==> src/rtl/instruction_fetch_unit_pkg.sv <==
// Shared CPU definitions for the fetch front end: FSM encoding and reset vector.
package instruction_fetch_unit_pkg;

  typedef enum logic [1:0] {
    FETCH_I = 2'd0,
    FETCH_O = 2'd1,
    PRESENT = 2'd2
  } ifu_state_e;

  localparam logic [15:0] IFU_RESET_PC = 16'h0000;

endpackage

==> src/rtl/instruction_fetch_unit.sv <==
// Instruction fetch FSM: fetches an instruction word, optionally its attached
// operand word, and presents the pair to execute with a valid/ready handshake.
module instruction_fetch_unit
  import instruction_fetch_unit_pkg::*;
#(
  parameter logic [15:0] RESET_PC   = IFU_RESET_PC,
  parameter int          ATTACH_BIT = 1
) (
  input  logic        clock,
  input  logic        reset,
  output logic [15:0] mem_addr,
  output logic        mem_req,
  input  logic        mem_ack,
  input  logic [15:0] mem_data,
  input  logic        jump,
  input  logic [15:0] jump_addr,
  output logic [15:0] instr,
  output logic [15:0] operand,
  output logic        instr_valid,
  input  logic        instr_ready,
  output logic [15:0] pc
);

  ifu_state_e  state_q, state_d;
  logic [15:0] pc_q, pc_d;
  logic [15:0] instr_q, instr_d;
  logic [15:0] operand_q, operand_d;
  logic [15:0] pc_inc;

  assign pc_inc = pc_q + 16'd1;

  always_ff @(posedge clock or posedge reset) begin
    if (reset) begin
      state_q   <= FETCH_I;
      pc_q      <= RESET_PC;
      instr_q   <= '0;
      operand_q <= '0;
    end else begin
      state_q   <= state_d;
      pc_q      <= pc_d;
      instr_q   <= instr_d;
      operand_q <= operand_d;
    end
  end

  // A jump always wins over a same-cycle ack: the fetched word is dropped.
  always_comb begin
    state_d   = state_q;
    pc_d      = pc_q;
    instr_d   = instr_q;
    operand_d = operand_q;
    case (state_q)
      FETCH_I: begin
        if (jump) begin
          pc_d    = jump_addr;
          state_d = FETCH_I;
        end else if (mem_ack) begin
          instr_d = mem_data;
          pc_d    = pc_inc;
          if (mem_data[ATTACH_BIT]) begin
            state_d = FETCH_O;
          end else begin
            operand_d = '0;
            state_d   = PRESENT;
          end
        end
      end
      FETCH_O: begin
        if (jump) begin
          pc_d    = jump_addr;
          state_d = FETCH_I;
        end else if (mem_ack) begin
          operand_d = mem_data;
          pc_d      = pc_inc;
          state_d   = PRESENT;
        end
      end
      PRESENT: begin
        if (jump) begin
          pc_d    = jump_addr;
          state_d = FETCH_I;
        end else if (instr_ready) begin
          state_d = FETCH_I;
        end
      end
      default: begin
        state_d = FETCH_I;
      end
    endcase
  end

  // Request is gated by reset directly so it drops mid-transaction at once.
  assign mem_req     = ~reset & (state_q != PRESENT);
  assign mem_addr    = pc_q;
  assign instr_valid = (state_q == PRESENT);
  assign instr       = instr_q;
  assign operand     = operand_q;
  assign pc          = pc_q;

endmodule

==> config.mk <==
export PLATFORM = ihp-sg13g2
export DESIGN_NAME = instruction_fetch_unit
export DESIGN_NICKNAME = d
export VERILOG_FILES = /design/src/rtl/instruction_fetch_unit_pkg.sv /design/src/rtl/instruction_fetch_unit.sv
export SDC_FILE = /design/constraint.sdc
export NUM_CORES = 1
export LEC_CHECK = 0
export ABC_AREA = 1
export BUFFER_PORTS_ARGS = -buffer_cell sg13g2_buf_2
export CORE_UTILIZATION = 45
export DETAILED_ROUTE_END_ITERATION = 10
export PLACE_DENSITY = 0.76
export SLEW_MARGIN = 5
export SYNTH_ARGS = -nofsm -noshare
export SYNTH_HDL_FRONTEND = slang
export SYNTH_SLANG_ARGS = --single-unit
export TNS_END_PERCENT = 50
==> constraint.sdc <==
create_clock -name clock -period 2.2 [get_ports clock]
set_input_delay 0.44 -clock clock [delete_from_list [all_inputs] [get_ports clock]]
set_output_delay 0.44 -clock clock [all_outputs]
set_load 0.01 [all_outputs]
After elaboration in Yosys (flattened, before gate mapping) --
Cells that the tools add are included. W data, S select, Z words.
Word-level totals: flip-flop bits (word level) 50, bits of input ports 37, output and inout bits 66
Cells by class: $add $sub $neg 1, equal/unequal tests 13, muxes and demuxes 18, bitwise logic cells 3, reductions and logical operators 8
Operators with widths (number):
- $mux W16 | 8
- $pmux W16 S2 | 2
- $add A16 B1 Y16 const B | 1
- $mux W2 | 7
- $ne A2 B2 Y1 const B | 7
- $reduce_and A3 Y1 | 3
- $ne A3 B3 Y1 const B | 2
- $pmux W2 S3 | 1
- $reduce_and A6 Y1 | 1
- $reduce_bool A2 Y1 | 2
- $ne A3 B1 Y1 const B | 1
- $ne A3 B2 Y1 const B | 1
- $eq A2 B1 Y1 const B | 1
- $eq A2 B2 Y1 const B | 1
- $logic_not A2 Y1 | 1
- $not A1 Y1 | 2
- $reduce_or A2 Y1 | 1
- $and A1 B1 Y1 | 1

Longest topological paths before layout --
Gate-level depths: netlist of run 1.
depth after elaboration 4, depth in mapped cells 11, gate-level depth less buffers 11

Least setup slack after synthesis of run 1 --
OpenSTA, ideal clock, no wires.
path kind flip-flop to flip-flop, from reg pc_q[1], in the netlist mem_addr[1], to reg pc_q[15], in the netlist mem_addr[15], setup time 119 ps, data arrival time 1332 ps, path slack 749 ps, stages on the path, launching flop included 12, buffers on the path 0, path through dfrbpq_1 -> nand2_2 -> nor3_2 -> nand4_1 -> nor3_2 -> nand4_1 -> nor3_2 -> nand2_1 -> nand2_1 -> nand3_1 -> nand2_1 -> nand2_1
On the way: word-level cells in the longest chain between the ends 4
Ends and longest elaborated chain:
- from (decl) | RTL line instruction_fetch_unit.sv:25 | logic [15:0] pc_q, pc_d;
- from (signal assigned) | RTL line instruction_fetch_unit.sv:40 | pc_q <= pc_d;
- $add A16 B1 Y16 | RTL line instruction_fetch_unit.sv:30 | assign pc_inc = pc_q + 16'd1;
- $mux W16 | RTL line instruction_fetch_unit.sv:57, instruction_fetch_unit.sv:72
- $mux W16 | RTL line instruction_fetch_unit.sv:69 | if (jump) begin
- $pmux W16 S2 | RTL line instruction_fetch_unit.sv:52 | case (state_q)
No other way between the ends. The select of a mux whose other input is x is not followed. A chain may end at the register's enable or synchronous reset.

Final worst setup path of run 1 --
Ends and elaborated chain as after synthesis.

==> results of run 1 <==
cell usage in the layout (no fill, tap or decap), drive strengths merged, types with 4 or more instances in the layout:
| cell type | n |
|---|---|
| inv | 53 |
| nand3 | 5 |
| buf | 133 |
| nand2 | 50 |
| dfrbpq | 50 |
| a22oi | 8 |
| nor2 | 13 |
| a21oi | 15 |
| a21o | 4 |
| o21ai | 48 |
layer usage:
| layer | vias to the layer above | GRT usage |
|---|---|---|
| Metal5 | - | 0 |
| Metal3 | 39 | 0.1092 |
| Metal2 | 987 | 0.2006 |
| Metal4 | 0 | 0 |
| Metal1 | 1144 | - |
critical path, delay by kind of cell, from the launching register on:
| family | cells | cell delay, ns |
|---|---|---|
| flip-flops | 1 | 0.23 |
| AND/OR/NAND/NOR | 11 | 1.35 |
per-stage QoR:
step | hold slack, ns | utilization
floorplan | 0.2930 | -
global placement | 0.2768 | 0.5645
detailed placement | 0.2802 | 0.5645
CTS | 0.2957 | 0.5823
global route | 0.3055 | 0.5823
finish | 0.2924 | 0.5823
cells by family (layout without fill, tap and decap cells):
kind of cell    after synthesis  in the layout  synth area share
compound gates               75             75            0.1636
xor+xnor                      3              3           0.01005
buf+inv                      72            186            0.1126
mux                           1              1          0.004186
simple gates                 78             78            0.1444
flops                        50             50            0.5651
cell type report:
cell class | instances | area share
inverter | 47 | 0.04975
sequential | 50 | 0.4569
timing repair buffer | 124 | 0.2024
multi-input combinational | 157 | 0.2606
clock buffer | 9 | 0.02437
clock inverter | 6 | 0.006091
path summary, 6_finish.rpt:
kind,startpoint,to,slack (ns)
worst max-delay path,mem_addr[1],mem_addr[15],0.50
min in group asynchronous,reset,mem_addr[10],0.48
worst max register to register,mem_addr[1],mem_addr[15],0.50
worst min-delay path,operand[6],operand[6],0.29
worst min register to register,operand[6],operand[6],0.29
max in group asynchronous,reset,operand[7],1.19
power breakdown:
group	internal (mW)	total [mW]	switching, mW
clock	0.159	0.368	0.209
combinational	0.180	0.399	0.219
sequential	1.40	1.46	0.0662
total	1.74	2.23	0.494
flip-flops by register name, indices dropped and copies added, names as in the netlist:
signal	cells
instr	16
mem_addr	16
operand	16
state_q	2
==> flow_metrics.tcl, run 1 <==
set metrics [dict create \
    status "completed" \
    cts_resized 0 \
    synth.cell_area_mm2 0.004335 \
    die_h_um 133.1 \
    finalInstanceArea_mm2 0.005362 \
    die-area_mm2 0.01773 \
    setup_tns_ns 0 \
    crit_slowest_cell "nand4_1" \
    finalPower_mw 2.231 \
    ir_worst_vdd_mv 3.527 \
    fmax_ghz 0.5881 \
    synth_top_area_share 0.5651 \
    worst_path_largest_cell_delay_ns 0.27 \
    slew_headroom 0.8976 \
    netlist_instances 279 \
    drc 0 \
    ant_nets 0 \
    cp.arrival_ns 1.82 \
    port_buffers 102 \
    ys_ff_latch 50 \
    clk_latency_ns 0.24 \
    h-tree-depth 3 \
    path_class "flip-flop to flip-flop" \
    drv_slew 0 \
    worst_pin_slew_ns 0.2567 \
    gp_congestion 0.4959 \
    postSynthNetCount 316 \
    cp.required_ns 2.32 \
    preCtsSetupSlack_ns 0.5452 \
    rows 25 \
    power_leakage_nw 264.4 \
    dominantRegCellSynth "dfrbpq_1" \
    cts_tree "built" \
    min_period_ns 1.700 \
    crit_path_frequent_cell "nand2_1" \
    synth_seq_area_share 0.5651 \
    multi_input_area_mm2 0.001397 \
    min_path_cells 2 \
    pin_count 103 \
    wl_metal3_um 4007 \
    dpl_cell_area_mm2 0.005198 \
    drv_fanout 0 \
    vias_per_cell 5.522 \
    top_layer_used "Metal4" \
    cts_root_buf "buf_4" \
    initial_core_util 0.4707 \
    grt_pass1_wl_um 14570 \
    end_kind "flip-flop" \
    antenna_cells 0 \
    ys_types 23 \
    hold_class "flip-flop to flip-flop" \
    cts.path.max_buffers 2 \
    maxCapViolations 0 \
    metal4_length_um 231 \
    wl_metal2_um 5339 \
    gr-usage-all-layers 0.07466 \
    first_global_vias 2174 \
    clkSlewWorstSetupHoldPaths_ns 0.05 \
    skew_ns 0.005800 \
    core_mm2 0.009208 \
    rsz0062_at_grt "false" \
    crit_chain "nand2_2 > nor3_2 > nand4_1 > nor3_2 > nand4_1 > nor3_2 > nand2_1 > nand2_1 > nand3_1 > nand2_1 > nand2_1" \
    die_w_um 133.1 \
    ys_warn_count 1 \
    dp_hpwl_um 7816 \
    tapCellCount 0 \
    layout-area-overhead-vs-synth_pct 23.69 \
    cp-start-kind "flip-flop" \
    fillers 529 \
    seq_area_mm2 0.002449 \
    numCtsBuffers 9 \
    p_per_area_mw_per_mm2 416.1 \
    grt_max_degree 9 \
    drt_iter0_markers 216 \
    setup_viol 0 \
    stdcell_count 393 \
    grt_overflow 0 \
    num_vias 2170 \
    clock-sinks 50 \
    reg2reg_depth 11 \
    antenna_found_initial 0 \
    post-place-cells 378 \
    synth_area_leader_cell "dfrbpq_1" \
    synth_commonest_cells "dfrbpq_1 (50), nand2_1 (49), o21ai_1 (48)" \
    hold_viol_final 0 \
    yosysMostFrequentCell "dfrbpq_1" \
    nets 426 \
    drt_pass1_iterations 4 \
    postCtsSetupBuffers 0 \
    setup_ws_ns 0.4996 \
    wl_um 9578 \
    yosys-top-cells-area "dfrbpq_1 (57%), o21ai_1 (10%), nand2_1 (8.2%), inv_1 (5.4%), buf_1 (3.7%)" \
    drive_gt1_frac 0.3053 \
    crit_fanout 5 \
    avgSynthCellArea_um2 15.54 \
    hold_buffers 0 \
    finalCritPeriodShare 0.7729 \
    wl_per_cell_um 24.37 \
]
(Power assumes the default switching activity.)
==> run 2, diff against run 1 <==
Settings changed: PLACE_DENSITY 0.76 to 0.79.
Clock period 2.2 ns to 1.55 ns, I/O delays scaled along.
==> run 2 against run 1 <==
Clock power rose by 39%; cell count grew 2.8%; first-iteration DRC count is 51% lower; critical endpoint is now mem_addr[13]; largest cell class unchanged.
==> flow_metrics.tcl, run 2 (same netlist as run 1, synthesis figures left out) <==
set metrics [dict create \
    multi_input_area_mm2 0.001403 \
    h-tree-depth 3 \
    worst_pin_slew_ns 0.2209 \
    metal4_length_um 137 \
    p_sw_frac 0.2190 \
    setup_viol 0 \
    pwr-share-clk 0.162 \
    pin_count 103 \
    final_core_util 0.5939 \
    antenna_found_initial 0 \
    rows 25 \
    num_vias 2139 \
    skew_ns 0.009455 \
    cts.path.max_buffers 2 \
    clkSlewWorstSetupHoldPaths_ns 0.06 \
    end_kind "flip-flop" \
    pwr-share-seq 0.656 \
    drv_fanout 0 \
    hold_viol_final 0 \
    crit_slowest_cell "dfrbpq_2" \
    initial_core_util 0.4707 \
    cp-start-kind "flip-flop" \
    min_period_ns 1.448 \
    wl_um 9518 \
    slew_headroom 0.9119 \
    drt_iter0_markers 105 \
    path_class "flip-flop to flip-flop" \
    wl_per_cell_um 23.56 \
    finalCritPeriodShare 0.9340 \
    hold_buffers 0 \
    cp.arrival_ns 1.55 \
    gp_congestion 0.5015 \
    first_global_vias 2119 \
    min_path_cells 3 \
    top_layer_used "Metal4" \
    ant_nets 0 \
    mostFrequentLayoutCells "buf_2 (106), nand2_1 (49), inv_1 (48), o21ai_1 (48), dfrbpq_1 (47)" \
    cts_root_buf "buf_4" \
    drt_pass1_iterations 4 \
    layout-area-overhead-vs-synth_pct 26.16 \
    finalInstanceArea_mm2 0.005469 \
    wl_metal3_um 3906 \
    setup_ws_ns 0.1022 \
    antenna_cells 0 \
    drv_slew 0 \
    grt_overflow 0 \
    dpl_cell_area_mm2 0.005269 \
    cp.required_ns 1.65 \
    p_int_mw 2.477 \
    rsz0062_at_grt "true" \
    crit_chain "nand2_2 > nor3_2 > nand4_1 > nor3_2 > nand4_1 > buf_2 > inv_2 > a21oi_2 > o21ai_1 > nand2b_1 > o21ai_1" \
    ir_worst_vdd_mv 6.968 \
    fillers 519 \
    status "completed" \
    power_leakage_nw 260.2 \
    maxCapViolations 0 \
    p_comb_frac 0.182 \
    die_h_um 133.1 \
    p_per_area_mw_per_mm2 580.1 \
    die_w_um 133.1 \
    path_buf_inv 2 \
    clk_latency_ns 0.24 \
    wl_metal2_um 5474 \
    nets 437 \
    p_sw_mw 0.6948 \
    drive_gt1_frac 0.3218 \
    numCtsBuffers 9 \
    crit_fanout 3 \
    vias_per_cell 5.295 \
    fmax_ghz 0.6907 \
    preCtsSetupSlack_ns 0.1385 \
    tapCellCount 0 \
    hold_class "input pin to flip-flop" \
    drc 0 \
    die-area_mm2 0.01773 \
    worst_path_largest_cell_delay_ns 0.20 \
    clock-sinks 50 \
    seq_area_mm2 0.002455 \
    path_delay_family "simple AND/OR/NAND/NOR gates" \
    dp_hpwl_um 7570 \
    reg2reg_depth 11 \
    port_buffers 102 \
    grt_pass1_wl_um 13900 \
    core_mm2 0.009208 \
    final_common_cell "buf_2" \
    grt_max_degree 9 \
    cts_tree "built" \
    gr-usage-all-layers 0.07241 \
    cp.depth 11 \
]
-- run 2: cell types whose count changed in the layout (fill, tap and decap cells not counted) --
| cell | delta |
|---|---|
| buf_1 | +6 |
| buf_2 | +4 |
| dfrbpq_1 | -3 |
| dfrbpq_2 | +3 |
| a21oi_1 | -1 |
| a21oi_2 | +1 |
| buf_4 | +1 |
| inv_1 | -1 |
| inv_2 | +1 |
-- run 2: worst paths after layout --
kind / start / to / slack [ns]
max reg2reg: mem_addr[1] / mem_addr[13] / 0.10
min reg2reg: instr[13] / instr[13] / 0.29
min in group asynchronous: reset / instr[0] / 0.37
max: mem_addr[1] / mem_addr[13] / 0.10
min: jump_addr[1] / mem_addr[1] / 0.24
max in group asynchronous: reset / mem_addr[10] / 0.78
-- run 2: tightest hold or removal path, delay by kind of cell --
family                 cells  cell delay [ns]
and+or+nand+nor            1             0.03
AOI/OAI and AO/OA          1             0.05
buffers and inverters      1             0.06
-- run 2: power by group through the flow --
stage	clock (mW)	sequential [mW]	combinational, mW
final	0.512	2.08	0.578
after global routing	0.580	2.10	0.639
after CTS	0.526	2.08	0.583
after detailed placement	0	2.10	0.578
after global placement	0	2.09	0.571
after floorplan	0	2.12	0.265
-- run 2: layout make-up --
class                           count  share of cell area
Clock inverter                      6            0.005972
Timing Repair Buffer              135              0.2157
Inverter                           47             0.04910
Sequential cell                    50              0.4489
Clock buffer                        9             0.02389
Multi-Input combinational cell    157              0.2565
-- run 2: per-stage QoR --
step | instances | setup TNS [ns] | hold slack [ns] | power [mW]
floorplan | 279 | 0 | 0.2930 | 2.389
global placement | 386 | 0 | 0.2770 | 2.664
detailed placement | 386 | 0 | 0.2801 | 2.678
CTS | 401 | 0 | 0.2300 | 3.188
global route | 404 | -0.1120 | 0.2168 | 3.316
finish | 404 | 0 | 0.2358 | 3.172
-- run 2: what timing repair did --
| action | 4_1_cts | 5_1_grt |
|---|---|---|
| resized for setup | 0 | 6 |
| endpoints found under the setup margin | 0 | 4 |
| hold endpoints to repair | 0 | 0 |
| setup buffers | 0 | 3 |
-- run 2: layer usage --
metal | up-vias | global-route usage
Metal1 | 1160 | -
Metal2 | 953 | 0.1972
Metal3 | 26 | 0.1040
Metal4 | 0 | 0
Metal5 | - | 0
==> run 3, diff against run 2 <==
Settings changed: PLACE_DENSITY 0.79 to 0.76.
Clock period 1.55 ns to 1.5 ns, I/O delays scaled along.
==> run 3 against run 2 <==
Maximum frequency grew 6.2%; utilization grew 0.33 points; critical path depth grew 1; clock skew shrank 0.0048 ns; cell area grew 0.56%; non-clock buffer count grew 2; largest cell class unchanged; routed wire length shrank 2.8%; first-iteration DRC count shrank 5.7%; critical endpoint is now mem_addr[15]; sequential share of layout area shrank 0.25 points; register-to-register slack gained 0.03 ns; total power grew 3.1%; global-route usage is essentially flat.
==> flow_metrics.tcl, run 3 (same netlist as run 1, synthesis figures left out) <==
set metrics [dict create \
    final_core_util 0.5972 \
    path_class "flip-flop to flip-flop" \
    p_sw_frac 0.2155 \
    clkSlewWorstSetupHoldPaths_ns 0.05 \
    die-area_mm2 0.01773 \
    cp.depth 12 \
    cp-start-kind "flip-flop" \
    fillers 514 \
    maxCapViolations 0 \
    vias_per_cell 5.214 \
    path_delay_family "simple AND/OR/NAND/NOR gates" \
    cts_root_buf "buf_4" \
    wl_metal2_um 5163 \
    ir_worst_vdd_mv 5.434 \
    fmax_ghz 0.7337 \
    die_w_um 133.1 \
    p_comb_frac 0.183 \
    wl_metal3_um 3972 \
    layout-area-overhead-vs-synth_pct 26.87 \
    r2r_start "mem_addr[1]" \
    clk_latency_ns 0.23 \
    crit_start "mem_addr[1]" \
    power_leakage_nw 259.3 \
    finalCritPeriodShare 0.9086 \
    rows 25 \
    drc 0 \
    critPathCapture "mem_addr[15]" \
    antenna_found_initial 0 \
    hold_slack_ns 0.2435 \
    gp_congestion 0.4977 \
    p_per_area_mw_per_mm2 594.6 \
    pwr-share-seq 0.657 \
    path_buf_inv 1 \
    port_buffers 102 \
    cts.path.max_buffers 2 \
    pin_count 103 \
    numCtsBuffers 9 \
    final_common_cell "buf_2" \
    metal4_length_um 113 \
    finalPower_mw 3.270 \
    pwr-share-clk 0.160 \
    wl_per_cell_um 22.78 \
    gr-usage-all-layers 0.07276 \
    end_kind "flip-flop" \
    r2r_slack_ns 0.14 \
    setup_viol 0 \
    tapCellCount 0 \
    antenna_cells 0 \
    reg2reg_depth 12 \
    finalInstanceArea_mm2 0.005499 \
    initial_core_util 0.4707 \
    drt_pass1_iterations 4 \
    grt_max_degree 9 \
    skew_ns 0.004613 \
    crit_path_frequent_cell "nand2_1" \
    crit_slowest_cell "dfrbpq_2" \
    crit_chain "nand2_2 > nor3_2 > nand4_1 > buf_2 > nor3_2 > nand4_1 > nor3_2 > nand2_1 > nand2_1 > nand3_1 > nand2_1 > nand2_1" \
    ant_nets 0 \
    p_int_mw 2.565 \
    status "completed" \
    first_global_vias 2174 \
    rr_endpoint "mem_addr[15]" \
    post-place-cells 385 \
    die_h_um 133.1 \
    grt_overflow 0 \
    h-tree-depth 3 \
    drt_iter0_markers 99 \
    drv_slew 0 \
    dp_hpwl_um 7483 \
    mostFrequentLayoutCells "buf_2 (106), inv_1 (49), nand2_1 (49)" \
    clock-sinks 50 \
    drive_gt1_frac 0.3202 \
    dpl_cell_area_mm2 0.005284 \
    worst_path_largest_cell_delay_ns 0.20 \
    stdcell_count 406 \
    wl_um 9249 \
    slew_headroom 0.9030 \
    drv_fanout 0 \
    core_mm2 0.009208 \
    hold_viol_final 0 \
    hold_buffers 0 \
    cp.arrival_ns 1.49 \
    cp.required_ns 1.62 \
    nets 439 \
    hold_class "input pin to flip-flop" \
    p_sw_mw 0.7046 \
    min_period_ns 1.363 \
    grt_pass1_wl_um 14240 \
    worst_pin_slew_ns 0.2432 \
    num_vias 2117 \
    crit_fanout 4 \
    cts_tree "built" \
]
run 3: routing by layer:
metal,share of wire,vias up,global-route usage
Metal2,0.56,922,0.1908
Metal1,-,1171,-
Metal4,0.012,0,0
Metal5,0,-,0
Metal3,0.43,24,0.1100
run 3: through the flow:
stage          setup TNS, ns  setup slack [ns]
3_3_place_gp               0            0.1488
3_5_place_dp               0            0.1062
2_1_floorplan              0           0.04921
6_report                   0            0.1371
4_1_cts                    0           0.08754
5_1_grt             -0.02473          -0.01681
run 3: area by class of cell:
cell class | instances | area [µm²] | share of cell area
clock inverter | 6 | 32.66 | 0.005939
inverter | 47 | 266.7 | 0.04850
multi-input combinational | 157 | 1397 | 0.2540
timing repair buffer | 137 | 1217 | 0.2214
clock buffer | 9 | 130.6 | 0.02375
sequential | 50 | 2455 | 0.4464
run 3: worst min-delay path by stage:
stage | from | to | depth (start not counted)
2_1_floorplan | operand[1] | operand[1] | 2
3_3_place_gp | instr[7] | instr[7] | 2
3_5_place_dp | operand[13] | operand[13] | 2
4_1_cts | jump_addr[1] | mem_addr[1] | 3
5_1_grt | jump_addr[2] | mem_addr[2] | 3
6_report | jump_addr[5] | mem_addr[5] | 3
run 3: tightest hold or removal path: stages:
cell and delay (ns):
buf_2 0.06, nand2_1 0.04, a22oi_1 0.05
run 3: power groups by stage:
stage	Clock, mW	Sequential [mW]	Combinational [mW]
floorplan	0	2.19	0.274
global placement	0	2.17	0.590
detailed placement	0	2.17	0.598
CTS	0.540	2.15	0.601
global route	0.594	2.17	0.666
finish	0.523	2.15	0.599
run 3: what timing repair did:
action,in CTS,in global routing
resized for setup,0,4
setup buffers,0,6
setup endpoints to repair,0,4
